### config.mk
export PLATFORM = ihp-sg13g2
export DESIGN_NAME = rocketcpu_wb_initiator
export DESIGN_NICKNAME = d
export VERILOG_FILES = /design/src/rtl/rocketcpu_wb_pkg.sv /design/src/rtl/rocketcpu_wb_initiator.sv
export SDC_FILE = /design/constraint.sdc
export NUM_CORES = 1
export LEC_CHECK = 0
export ABC_CLOCK_PERIOD_IN_PS = 3560
export BUFFER_PORTS_ARGS = -buffer_cell sg13g2_buf_1
export CAP_MARGIN = 15
export CORE_MARGIN = 20
export CORE_UTILIZATION = 30
export DETAILED_ROUTE_END_ITERATION = 12
export MAX_ROUTING_LAYER = Metal4
export PLACE_DENSITY = 0.61
export SLEW_MARGIN = 5
export SYNTH_ARGS = -nofsm -noshare
export SYNTH_HDL_FRONTEND = slang
export SYNTH_SLANG_ARGS = --single-unit
### constraint.sdc
create_clock -name i_wb_clk -period 3.56 [get_ports i_wb_clk]
set_clock_uncertainty 0.05 [all_clocks]
set_input_delay 1.068 -clock i_wb_clk [delete_from_list [all_inputs] [get_ports i_wb_clk]]
set_output_delay 1.068 -clock i_wb_clk [all_outputs]
set_load 0.01 [all_outputs]
### src/rtl/rocketcpu_wb_pkg.sv
// Shared definitions for rocketcpu Wishbone bus blocks: state encoding and
// default address/data widths.
package rocketcpu_wb_pkg;

    localparam int WB_AW = 32;
    localparam int WB_DW = 32;

    typedef enum logic [1:0] {
        IDLE = 2'd0,
        BUS  = 2'd1,
        RESP = 2'd2
    } wb_state_e;

endpackage

### src/rtl/rocketcpu_wb_initiator.sv
// Single-outstanding Wishbone classic initiator: one command in, one bus
// cycle out, one response (read data or ack-timeout error) back.
module rocketcpu_wb_initiator
    import rocketcpu_wb_pkg::*;
#(
    parameter int AW      = WB_AW,
    parameter int DW      = WB_DW,
    parameter int TIMEOUT = 255
) (
    input  logic            i_wb_clk,
    input  logic            i_wb_rst,
    input  logic            i_cmd_valid,
    output logic            o_cmd_ready,
    input  logic            i_cmd_we,
    input  logic [AW-1:0]   i_cmd_adr,
    input  logic [DW-1:0]   i_cmd_dat,
    input  logic [DW/8-1:0] i_cmd_sel,
    output logic            o_rsp_valid,
    input  logic            i_rsp_ready,
    output logic [DW-1:0]   o_rsp_dat,
    output logic            o_rsp_err,
    output logic [AW-1:0]   o_wb_adr,
    output logic [DW-1:0]   o_wb_dat,
    output logic [DW/8-1:0] o_wb_sel,
    output logic            o_wb_we,
    output logic            o_wb_cyc,
    output logic            o_wb_stb,
    input  logic [DW-1:0]   i_wb_rdt,
    input  logic            i_wb_ack
);

    localparam int SW = DW / 8;
    localparam int CW = $clog2(TIMEOUT + 1);
    localparam logic [CW-1:0] CNT_LAST = CW'(TIMEOUT - 1);

    wb_state_e       state_q, state_d;
    logic [CW-1:0]   cnt_q, cnt_d;
    logic [AW-1:0]   adr_q, adr_d;
    logic [DW-1:0]   dat_q, dat_d;
    logic [SW-1:0]   sel_q, sel_d;
    logic            we_q, we_d;
    logic            cyc_q, cyc_d;
    logic            rsp_valid_q, rsp_valid_d;
    logic [DW-1:0]   rsp_dat_q, rsp_dat_d;
    logic            rsp_err_q, rsp_err_d;

    always_comb begin
        state_d     = state_q;
        cnt_d       = cnt_q;
        adr_d       = adr_q;
        dat_d       = dat_q;
        sel_d       = sel_q;
        we_d        = we_q;
        cyc_d       = cyc_q;
        rsp_valid_d = rsp_valid_q;
        rsp_dat_d   = rsp_dat_q;
        rsp_err_d   = rsp_err_q;

        case (state_q)
            IDLE: begin
                if (i_cmd_valid) begin
                    adr_d   = i_cmd_adr;
                    dat_d   = i_cmd_dat;
                    sel_d   = i_cmd_sel;
                    we_d    = i_cmd_we;
                    cyc_d   = 1'b1;
                    cnt_d   = '0;
                    state_d = BUS;
                end
            end
            BUS: begin
                cnt_d = cnt_q + CW'(1);
                // Ack takes priority over a timeout landing on the same cycle.
                if (i_wb_ack) begin
                    rsp_dat_d   = we_q ? '0 : i_wb_rdt;
                    rsp_err_d   = 1'b0;
                    cyc_d       = 1'b0;
                    rsp_valid_d = 1'b1;
                    state_d     = RESP;
                end else if (cnt_q == CNT_LAST) begin
                    rsp_dat_d   = '0;
                    rsp_err_d   = 1'b1;
                    cyc_d       = 1'b0;
                    rsp_valid_d = 1'b1;
                    state_d     = RESP;
                end
            end
            RESP: begin
                if (i_rsp_ready) begin
                    rsp_valid_d = 1'b0;
                    state_d     = IDLE;
                end
            end
            default: begin
                cyc_d       = 1'b0;
                rsp_valid_d = 1'b0;
                state_d     = IDLE;
            end
        endcase
    end

    always_ff @(posedge i_wb_clk or posedge i_wb_rst) begin
        if (i_wb_rst) begin
            state_q     <= IDLE;
            cnt_q       <= '0;
            adr_q       <= '0;
            dat_q       <= '0;
            sel_q       <= '0;
            we_q        <= 1'b0;
            cyc_q       <= 1'b0;
            rsp_valid_q <= 1'b0;
            rsp_dat_q   <= '0;
            rsp_err_q   <= 1'b0;
        end else begin
            state_q     <= state_d;
            cnt_q       <= cnt_d;
            adr_q       <= adr_d;
            dat_q       <= dat_d;
            sel_q       <= sel_d;
            we_q        <= we_d;
            cyc_q       <= cyc_d;
            rsp_valid_q <= rsp_valid_d;
            rsp_dat_q   <= rsp_dat_d;
            rsp_err_q   <= rsp_err_d;
        end
    end

    // Ready is held low while reset is asserted so every output reads 0 in reset.
    assign o_cmd_ready = (state_q == IDLE) && !i_wb_rst;
    assign o_rsp_valid = rsp_valid_q;
    assign o_rsp_dat   = rsp_dat_q;
    assign o_rsp_err   = rsp_err_q;
    assign o_wb_adr    = adr_q;
    assign o_wb_dat    = dat_q;
    assign o_wb_sel    = sel_q;
    assign o_wb_we     = we_q;
    assign o_wb_cyc    = cyc_q;
    assign o_wb_stb    = cyc_q;

endmodule
---- After elaboration in Yosys (flattened, before gate mapping) ----
Cells that the tools add are included.
operators by class
  add/subtract/negate cells ............... 1
  eq/ne operators ......................... 6
  multiplexer cells ....................... 19
  bitwise operators ....................... 2
  reduce and logical (&&, ||, !) cells .... 11
operators by type and width
  cell                                                             count
  32-bit 2-to-1 mux                                                3
  8-bit case mux with 2 select lines                               1
  3-bit AND reduction                                              3
  8-bit by 1-bit adder with 8-bit output, second input constant    1
  8-bit == test, second input constant                             1
  2-bit 2-to-1 mux                                                 4
  8-bit 2-to-1 mux                                                 1
  1-bit 2-to-1 mux                                                 7
  1-bit case mux with 3 select lines                               2
  2-bit case mux with 3 select lines                               1
  2-bit AND reduction                                              3
  2-bit != test, second input constant                             2
  2-bit nonzero test                                               2
  3-bit != test, second input constant                             1
  2-bit by 1-bit == test with 1-bit output, second input constant  1
  2-bit == test, second input constant                             1
  2-bit zero test                                                  1
  1-bit NOT                                                        2
  1-bit logical AND                                                1
  1-bit zero test                                                  1
word-level totals
  register bits after elaboration ......... 114
  bits of input ports ..................... 106
  output and inout port bits .............. 106
  logic and storage cells ................. 49

---- Logic depth before layout (Yosys ltp) ----
Gate-level depths: netlist of run 1.
  word-level depth ........................ 4
  depth in mapped cells ................... 7
  gate-level depth less buffers ........... 4

---- Worst setup path after synthesis of run 1 ----
Ideal clock, no wire load.
  path kind ............................... in2out
  start ................................... input i_wb_rst
  end ..................................... output o_cmd_ready
  data arrival time ....................... 1197 ps
  data required time ...................... 2442 ps
  slack ................................... 1245 ps
  stages .................................. 1
  path buffers ............................ 0
  cells stage by stage .................... nor3_1
between the ends
  cells in the longest elaborated chain, start to end .. 2
RTL lines
  element            RTL line                       text
  start, declared    rocketcpu_wb_initiator.sv:11   input logic i_wb_rst,
  1-bit zero test    rocketcpu_wb_initiator.sv:129  assign o_cmd_ready = (state_q == IDLE) && !i_wb_rst;
  1-bit logical AND  rocketcpu_wb_initiator.sv:129
  end, declared      rocketcpu_wb_initiator.sv:13   output logic o_cmd_ready,
Every way passes these cells.

---- Final worst setup path of run 1 ----
Same ends and word-level chain as after synthesis.

==> metrics.txt, run 1 <==
syn_nets=500; Pins Over Slew Limit=0; Port Buffers=around 210; R2R cell count=6; Mapped Area=roughly 9000 um^2; global route total overflow=0; Final Cell Area=around 12,000 um^2; Starting Density=0.312; First-pass DRT Iterations=4; RSZ-0062 raised after global routing=false; Hold WC Path Type=reg -> reg; CTS tree=built; Hold Buf Count CTS=0; Tmin final=approximately 2500 ps; depth of the worst hold-timing path=1; vias in the first global route=4,314; die area=approximately 45,000 um^2; Synth Flop Type=dfrbpq_1; FP Rows=between 40 and 50; Mapped Cells=slightly below 400; CP max stage delay=130 ps; R2R Path End=o_wb_dat[9]$_DFFE_PP0P_; Reg2Reg Setup Slack=between 1500 and 2000 ps; via count=between 3,000 and 4,000; Setup CP Type=in -> out; DP Worst Slack=approximately 940 ps; core area=~29,000 um^2; mean post-synth cell area=22.7 um^2; detailed-route vias per instance=5.55; Die Width=around 210 um; status=finished, violations left; Synth top area share=0.625; clock sink count=approximately 110; latest clock arrival within the worst-skew pair=360 ps; hold path start=cnt_q[7]$_DFFE_PP0P_; Final nets=about 790; area leader, netlist=dfrbpq_1; hold endpoint=cnt_q[7]$_DFFE_PP0P_; Layout Area Growth over Synthesis=34.6%; most common cell in the netlist=dfrbpq_1; # resized after CTS=0; Static Leak=about 1.1 uW; worst r2r src=state_q[1]$_DFFE_PP0P_; DRT Wirelength=approximately 21,000 um; Synth Register Bits=approximately 110; I/O pin total=around 210; Syn. warnings=1; final worst-path cycle share=0.692; Unique masters post-synth=27; critical path launch point=i_wb_rst; MaxCap Viol Count=0; CTS root buffer=buf_8; CP cell instances=buf_1 -> nor3_1 -> buf_1; Max-slew headroom=0.795; Area contributors post-synth=dfrbpq_1, mux2_1, a21o_1; ant diodes=0; pin count of the biggest net entering global routing=17; initial antenna violation count=0; clk buf depth=3; register area share after synthesis=0.625; fmax=406 MHz; wire per inst=31.0 um; tap cell count=0; dpl hpwl=16,800 um; Slew @ Worst Pin=between 500 and 600 ps; Worst setup EP type=output port; failing checks=fanout limit; maximum vdd drop=a little over 5000 uV; critical path fanouts, max=2; GPL Wtd Cong=between 0.7 and 0.8; PwrDens=497 nW/um^2; WP data required=2440 ps; PnR worst setup slack=1100 ps; post-CTS setup buffer count=0; Reg clk slew, reported paths=20 ps; cell mode on critical path=buf_1; CTS Buf Count=just under 50; first-pass GRT wire length=~32,000 um; gr usage total=0.0895; Fin Setup TNS=0 ps; Cell Area, Placed=10,400 um^2; critical path startpoint category=primary input; Initial DRC Count=around 250; Final Hold Viols=0; DRC viols=0; setup violators final=0; share of cells above drive strength 1=0.0839; die height=around 210 um; remaining antenna violation count after routing=0; max-fanout violation count=1; H-tree levels=5; Worst Path Arrival=1350 ps; Synth top cells by count=dfrbpq_1, mux2_1, inv_1, o21ai_1, nand2_1; Slowest cell on crit path=buf_1
-- cells in the final DEF, fill, tap and decap left out, types with 5 or more instances in the layout --
master / count
o21ai_1: 38
nor2_1: 5
nand2_1: 36
nand2b_1: 5
a21o_1: 35
dfrbpq_1: 114
buf_1: 251
buf_16: 16
mux2_1: 71
buf_8: 35
inv_1: 52
-- layout make-up --
class	instances	area, um^2
fillers	1727	16600
flip-flops and latches	114	5580
multi-input cells	220	2750
repair buffers	256	1900
clock buffers	49	1500
inverters	38	207
clock inverters	14	76.2
-- stage by stage --
stage,hold slack [ps],total power (uW),cells,util
2_1_floorplan,222,3630,394,-
3_3_place_gp,238,4120,628,0.364
3_5_place_dp,247,4150,628,0.364
4_1_cts,256,6040,691,0.420
5_1_grt,271,6290,691,0.420
6_report,255,5980,691,0.420
-- layer usage --
layer	wire length (um)	global-route usage	part of all wire
Metal2	12200	0.172	0.57
Metal5	0	-	0
Metal4	465	0.00138	0.022
Metal3	8770	0.0942	0.41
-- critical path: cells and delay by family --
| kind | cells | cell delay (ps) |
|---|---|---|
| buffers and inverters | 2 | 190 |
| and+or+nand+nor | 1 | 90 |
-- registers in the layout (all words and copies together), names as in the netlist --
| signal | flops |
|---|---|
| o_wb_dat | 32 |
| o_wb_sel | 4 |
| o_wb_cyc | 1 |
| o_rsp_valid | 1 |
| cnt_q | 8 |
| state_q | 2 |
| o_rsp_err | 1 |
| o_rsp_dat | 32 |
| o_wb_adr | 32 |
| o_wb_we | 1 |
-- kinds of logic (layout without fill, tap and decap cells) --
group                  Yosys count  in the layout  share of synthesized area
AO/OA/AOI/OAI                   80             80                     0.0969
flip-flops                     114            114                      0.625
multiplexers                    71             71                      0.144
buffers and inverters           60            357                     0.0670
AND/OR/NAND/NOR                 69             69                     0.0668
-- report_power, final --
group | switching, uW | total (uW) | internal (uW)
sequential | 234 | 2780 | 2540
combinational | 669 | 1340 | 673
clock | 522 | 1860 | 1340
total | 1420 | 5980 | 4560
-- worst max path at each step --
stage	to	slack, ps	cells after the start
2_1_floorplan	cnt_q[0]$_DFFE_PP0P_	280	1
3_3_place_gp	o_wb_adr[14]$_DFFE_PP0P_	960	6
3_5_place_dp	o_wb_dat[9]$_DFFE_PP0P_	940	6
4_1_cts	o_cmd_ready	1100	3
5_1_grt	o_cmd_ready	1080	3
6_report	o_cmd_ready	1100	3
(Power assumes the default switching activity.)
==> run 2: changes to the inputs <==
- ABC_CLOCK_PERIOD_IN_PS: 3560 -> 2100
- PLACE_DENSITY: 0.61 -> 0.64
- clock period: 3.56 -> 2.1 ns (I/O delays scaled with it)
==> run 2 against run 1 <==
The run still ends with fanout limit unresolved. Critical endpoint unchanged. Largest cell class unchanged. Final cell count increased by 1.2%. Critical path depth unchanged. Clock power increased by 69%. Global-route usage decreased by 0.24 points. Clock-buffer cell count unchanged. Non-clock buffer count increased by 8. Design area increased by 0.47%.
==> metrics.txt, run 2 (synthesized netlist as in run 1, its figures left out) <==
status=finished, violations left; failing checks=fanout limit; Port Buffers=roughly 210; Net Switching=around 2400 uW; core area=~29,000 um^2; critical path launch point=state_q[0]$_DFFE_PP0P_; die height=~210 um; sequential standard cell area=about 5600 um^2; GPL Wtd Cong=between 0.7 and 0.8; Tmin final=~1700 ps; most common cell after layout, fill and taps aside=buf_1; latest clock arrival within the worst-skew pair=approximately 360 ps; Hold Buf Count CTS=0; worst r2r src=state_q[0]$_DFFE_PP0P_; setup violators final=0; # resized after CTS=0; DRT Wirelength=around 21,000 um; multi-input logic area=roughly 2800 um^2; critical path startpoint category=flop; gr usage total=0.0871; Static Leak=~1.1 uW; Pins Over Slew Limit=0; CTS tree=built; Layout Area Growth over Synthesis=35.2%; maximum vdd drop=around 7500 uV; Metal4 wire length=approximately 230 um; ant diodes=0; Internal=approximately 7700 uW; die area=between 40,000 and 50,000 um^2; first-pass GRT wire length=about 32,000 um; Cells after DPL=roughly 640; worst hold slack=238 ps; # fillers=around 1,700; DR WL Metal3=approximately 10,000 um; switching share of power=0.239; wl on Metal2=between 10,000 and 15,000 um; Worst Path Arrival=1010 ps; clock sink count=114; H-tree levels=5; Hold WC Path Type=reg -> reg; R2R cell count=5; FP Rows=44; Logic pwr share=0.226; dpl hpwl=16,700 um; wire per inst=just over 30 um; Setup CP Type=reg -> out; RSZ-0062 raised after global routing=false; total power=a little over 10,000 uW; share of cells above drive strength 1=0.0858; fmax=~590 MHz; CTS Buf Count=49; PwrDens=840 nW/um^2; max-fanout violation count=1; CTS root buffer=buf_8; detailed-route vias per instance=5.60; Cell Area, Placed=between 10,000 and 15,000 um^2; hold path start=o_rsp_err$_DFFE_PP0P_; depth of the worst hold-timing path=2; Initial DRC Count=200; WP data required=roughly 1400 ps; MaxCap Viol Count=0; final worst-path cycle share=0.802; clk buf depth=3; DRC viols=0; initial antenna violation count=0; Fin Setup TNS=0 ps; Clk pwr share=0.311; I/O pin total=about 210; Post-Layout Cell Count=approximately 700; most frequent cells in the layout=buf_1, dfrbpq_1, mux2_1; vias in the first global route=4,314; pin count of the biggest net entering global routing=17; Seq pwr share=0.463; critical path fanouts, max=8; post-CTS setup buffer count=0; Slew @ Worst Pin=roughly 330 ps; Starting Density=0.312; Max-slew headroom=0.869; Final Cell Area=12,100 um^2; Final nets=793; Worst setup EP type=output port; tap cell count=0; Die Width=between 200 and 250 um; Final Hold Viols=0; First-pass DRT Iterations=4; remaining antenna violation count after routing=0; Reg clk slew, reported paths=20 ps; via count=between 3,000 and 4,000; global route total overflow=0
[run 2: cell count changes in the layout (fill, tap and decap cells not counted), sizes merged]
cell and delta:
buf +8
[run 2: metal layers]
| layer | global-route usage | share of wire | up-vias |
|---|---|---|---|
| Metal4 | 0 | 0.011 | 0 |
| Metal5 | - | 0 | - |
| Metal3 | 0.107 | 0.49 | 50 |
| Metal2 | 0.149 | 0.50 | 1826 |
| Metal1 | - | - | 2036 |
[run 2: layout make-up]
type	count	share of cell area
flip-flops and latches	114	0.462
multi-input cells	220	0.228
repair buffers	264	0.162
clock buffers	49	0.125
inverters	38	0.0173
clock inverters	14	0.00631
[run 2: worst max-delay path, cell delays in order (launching register included)]
cell	delay (ps)
dfrbpq_1	240
buf_1	160
nor3_1	130
buf_1	120
[run 2: per-stage QoR]
| step | worst slack (ps) | util |
|---|---|---|
| after floorplan | 213 | - |
| after global placement | 332 | 0.366 |
| after detailed placement | 326 | 0.366 |
| after CTS | 391 | 0.421 |
| after global routing | 363 | 0.421 |
| final | 415 | 0.421 |
[run 2: path summary, 6_finish.rpt]
path / endpoint / slack [ps]
max: o_cmd_ready / 410
min: o_rsp_err$_DFFE_PP0P_ / 240
max reg2reg: o_rsp_dat[8]$_DFFE_PP0P_ / 670
min reg2reg: o_rsp_err$_DFFE_PP0P_ / 240
max in group asynchronous: cnt_q[4]$_DFFE_PP0P_ / 940
min in group asynchronous: o_wb_adr[23]$_DFFE_PP0P_ / 610
[run 2: power groups by stage]
stage               Combinational [uW]  Clock [uW]  Sequential, uW
finish                            2300        3150            4700
global route                      2530        3320            4790
CTS                               2330        3200            4710
detailed placement                2310           0            4720
global placement                  2250           0            4700
floorplan                         1310           0            4830
==> run 3: changes to the inputs <==
- ABC_CLOCK_PERIOD_IN_PS: 2100 -> 1500
- clock period: 2.1 -> 1.5 ns (I/O delays scaled with it)
==> run 3 against run 2 <==
The run still ends with fanout limit unresolved. Non-clock buffer count increased by 8. Power rose by 40%. Routed wire length increased by 0.20%. Worst hold slack worse by 14 ps. Critical path depth fell by 1. Critical path type unchanged. Largest power group unchanged. Highest routed layer unchanged.
==> metrics.txt, run 3 (synthesized netlist as in run 1, its figures left out) <==
Cells after DPL=644; crit-path leading delay family=flip-flops; Hold Buf Count CTS=0; wire per inst=around 30 um; Initial DRC Count=roughly 120; post-CTS setup buffer count=0; Pins Over Slew Limit=0; post-layout util=0.428; Clk pwr share=0.308; Reg clk slew, reported paths=about 20 ps; final worst-path cycle share=0.918; core area=between 20,000 and 30,000 um^2; Starting Density=0.312; Setup CP Type=reg -> out; CP max stage delay=about 240 ps; FP Rows=44; Port Buffers=between 200 and 250; via count=about 3,900; CP cell instances=nor3_1 -> buf_1; H-tree levels=5; DRC viols=0; share of cells above drive strength 1=0.110; RSZ-0062 raised after global routing=false; hold path start=i_cmd_dat[9]; CTS tree=built; Max-slew headroom=0.873; global route total overflow=0; Post-Layout Cell Count=about 700; I/O pin total=about 210; setup violators final=0; vias in the first global route=4,145; pin count of the biggest net entering global routing=17; GPL Wtd Cong=0.715; MaxCap Viol Count=0; Die Width=between 200 and 250 um; Seq pwr share=0.462; DP Worst Slack=-75.7 ps; tap cell count=0; dpl hpwl=roughly 17,000 um; maximum vdd drop=10,200 uV; fmax=726 MHz; gr usage total=0.0855; first-pass GRT wire length=approximately 31,000 um; total power=around 14,000 uW; die area=around 45,000 um^2; clk buf depth=3; Internal=between 10,000 and 15,000 uW; Bufs and invs on worst path=1; Fin Setup TNS=0 ps; status=finished, violations left; ant diodes=0; initial antenna violation count=0; Static Leak=between 1 and 1.5 uW; latest clock arrival within the worst-skew pair=roughly 360 ps; die height=roughly 210 um; critical path launch point=state_q[0]$_DFFE_PP0P_; worst r2r src=state_q[1]$_DFFE_PP0P_; switching share of power=0.236; DRT Wirelength=21,100 um; Tmin final=between 1000 and 1500 ps; remaining antenna violation count after routing=0; Logic pwr share=0.230; Final Hold Viols=0; Worst setup EP type=output port; Slowest cell on crit path=dfrbpq_1; max-fanout violation count=1; most frequent cells in the layout=buf_1, dfrbpq_1, mux2_1; Net Switching=3360 uW; Layout Area Growth over Synthesis=37.3%; WP data required=1000 ps; critical path fanouts, max=8; Hold WC Path Type=in -> reg; detailed-route vias per instance=between 5 and 6; critical path startpoint category=flop; CTS root buffer=buf_8; First-pass DRT Iterations=4; # resized after CTS=0; clock sink count=roughly 110; Slew @ Worst Pin=318 ps; PwrDens=between 1000 and 1500 nW/um^2; PnR worst setup slack=123 ps; failing checks=fanout limit; Worst Path Arrival=~880 ps; CTS Buf Count=49; most common cell after layout, fill and taps aside=buf_1; Final nets=801
run 3: cell count changes in the layout (fill, tap and decap cells not counted):
cell | previous run | this run
buf_16 | 16 | 17
buf_4 | 0 | 5
buf_2 | 4 | 14
buf_1 | 258 | 248
inv_2 | 1 | 0
inv_4 | 0 | 1
buf_8 | 35 | 37
run 3: layout make-up:
class,count,area [um^2]
Clock inverter,14,76.2
Inverter,38,212
Sequential cell,114,5580
Timing Repair Buffer,272,2140
Fill cell,1721,16400
Clock buffer,49,1500
Multi-Input combinational cell,220,2750
run 3: final timing paths:
kind / to / slack, ps / cells past startpoint
min in group asynchronous: o_wb_dat[13]$_DFFE_PP0P_ / 430 / 3
max in group asynchronous: o_rsp_dat[16]$_DFFE_PP0P_ / 570 / 5
worst min register to register: o_rsp_err$_DFFE_PP0P_ / 240 / 2
worst min-delay path: o_wb_dat[9]$_DFFE_PP0P_ / 220 / 2
worst max-delay path: o_cmd_ready / 120 / 2
worst max register to register: o_rsp_dat[23]$_DFFE_PP0P_ / 240 / 7
run 3: layer usage:
metal | global-route usage | share of wire | vias to the layer above | wire length [um]
Metal4 | 0 | 0.015 | 0 | 307
Metal5 | - | 0 | - | 0
Metal2 | 0.157 | 0.55 | 1763 | 11500
Metal1 | - | - | 2048 | -
Metal3 | 0.0963 | 0.44 | 49 | 9280
run 3: power groups by stage:
stage	Combinational [uW]	Sequential, uW	Clock, uW
2_1_floorplan	1830	6760	0
3_3_place_gp	3250	6580	0
3_5_place_dp	3340	6610	0
4_1_cts	3340	6610	4460
5_1_grt	3610	6710	4620
6_report	3280	6590	4390
run 3: metrics by stage:
stage	hold slack (ps)	cell area [um^2]
2_1_floorplan	222	8940
3_3_place_gp	239	10700
3_5_place_dp	242	10700
4_1_cts	192	12300
5_1_grt	188	12300
6_report	224	12300
run 3: worst register-to-register path, delay by kind of cell (launching register included):
family,cells,stage delay (ps)
buffers and inverters,3,410
flip-flops,1,240
AND/OR/NAND/NOR,2,240
AO/OA/AOI/OAI,2,220
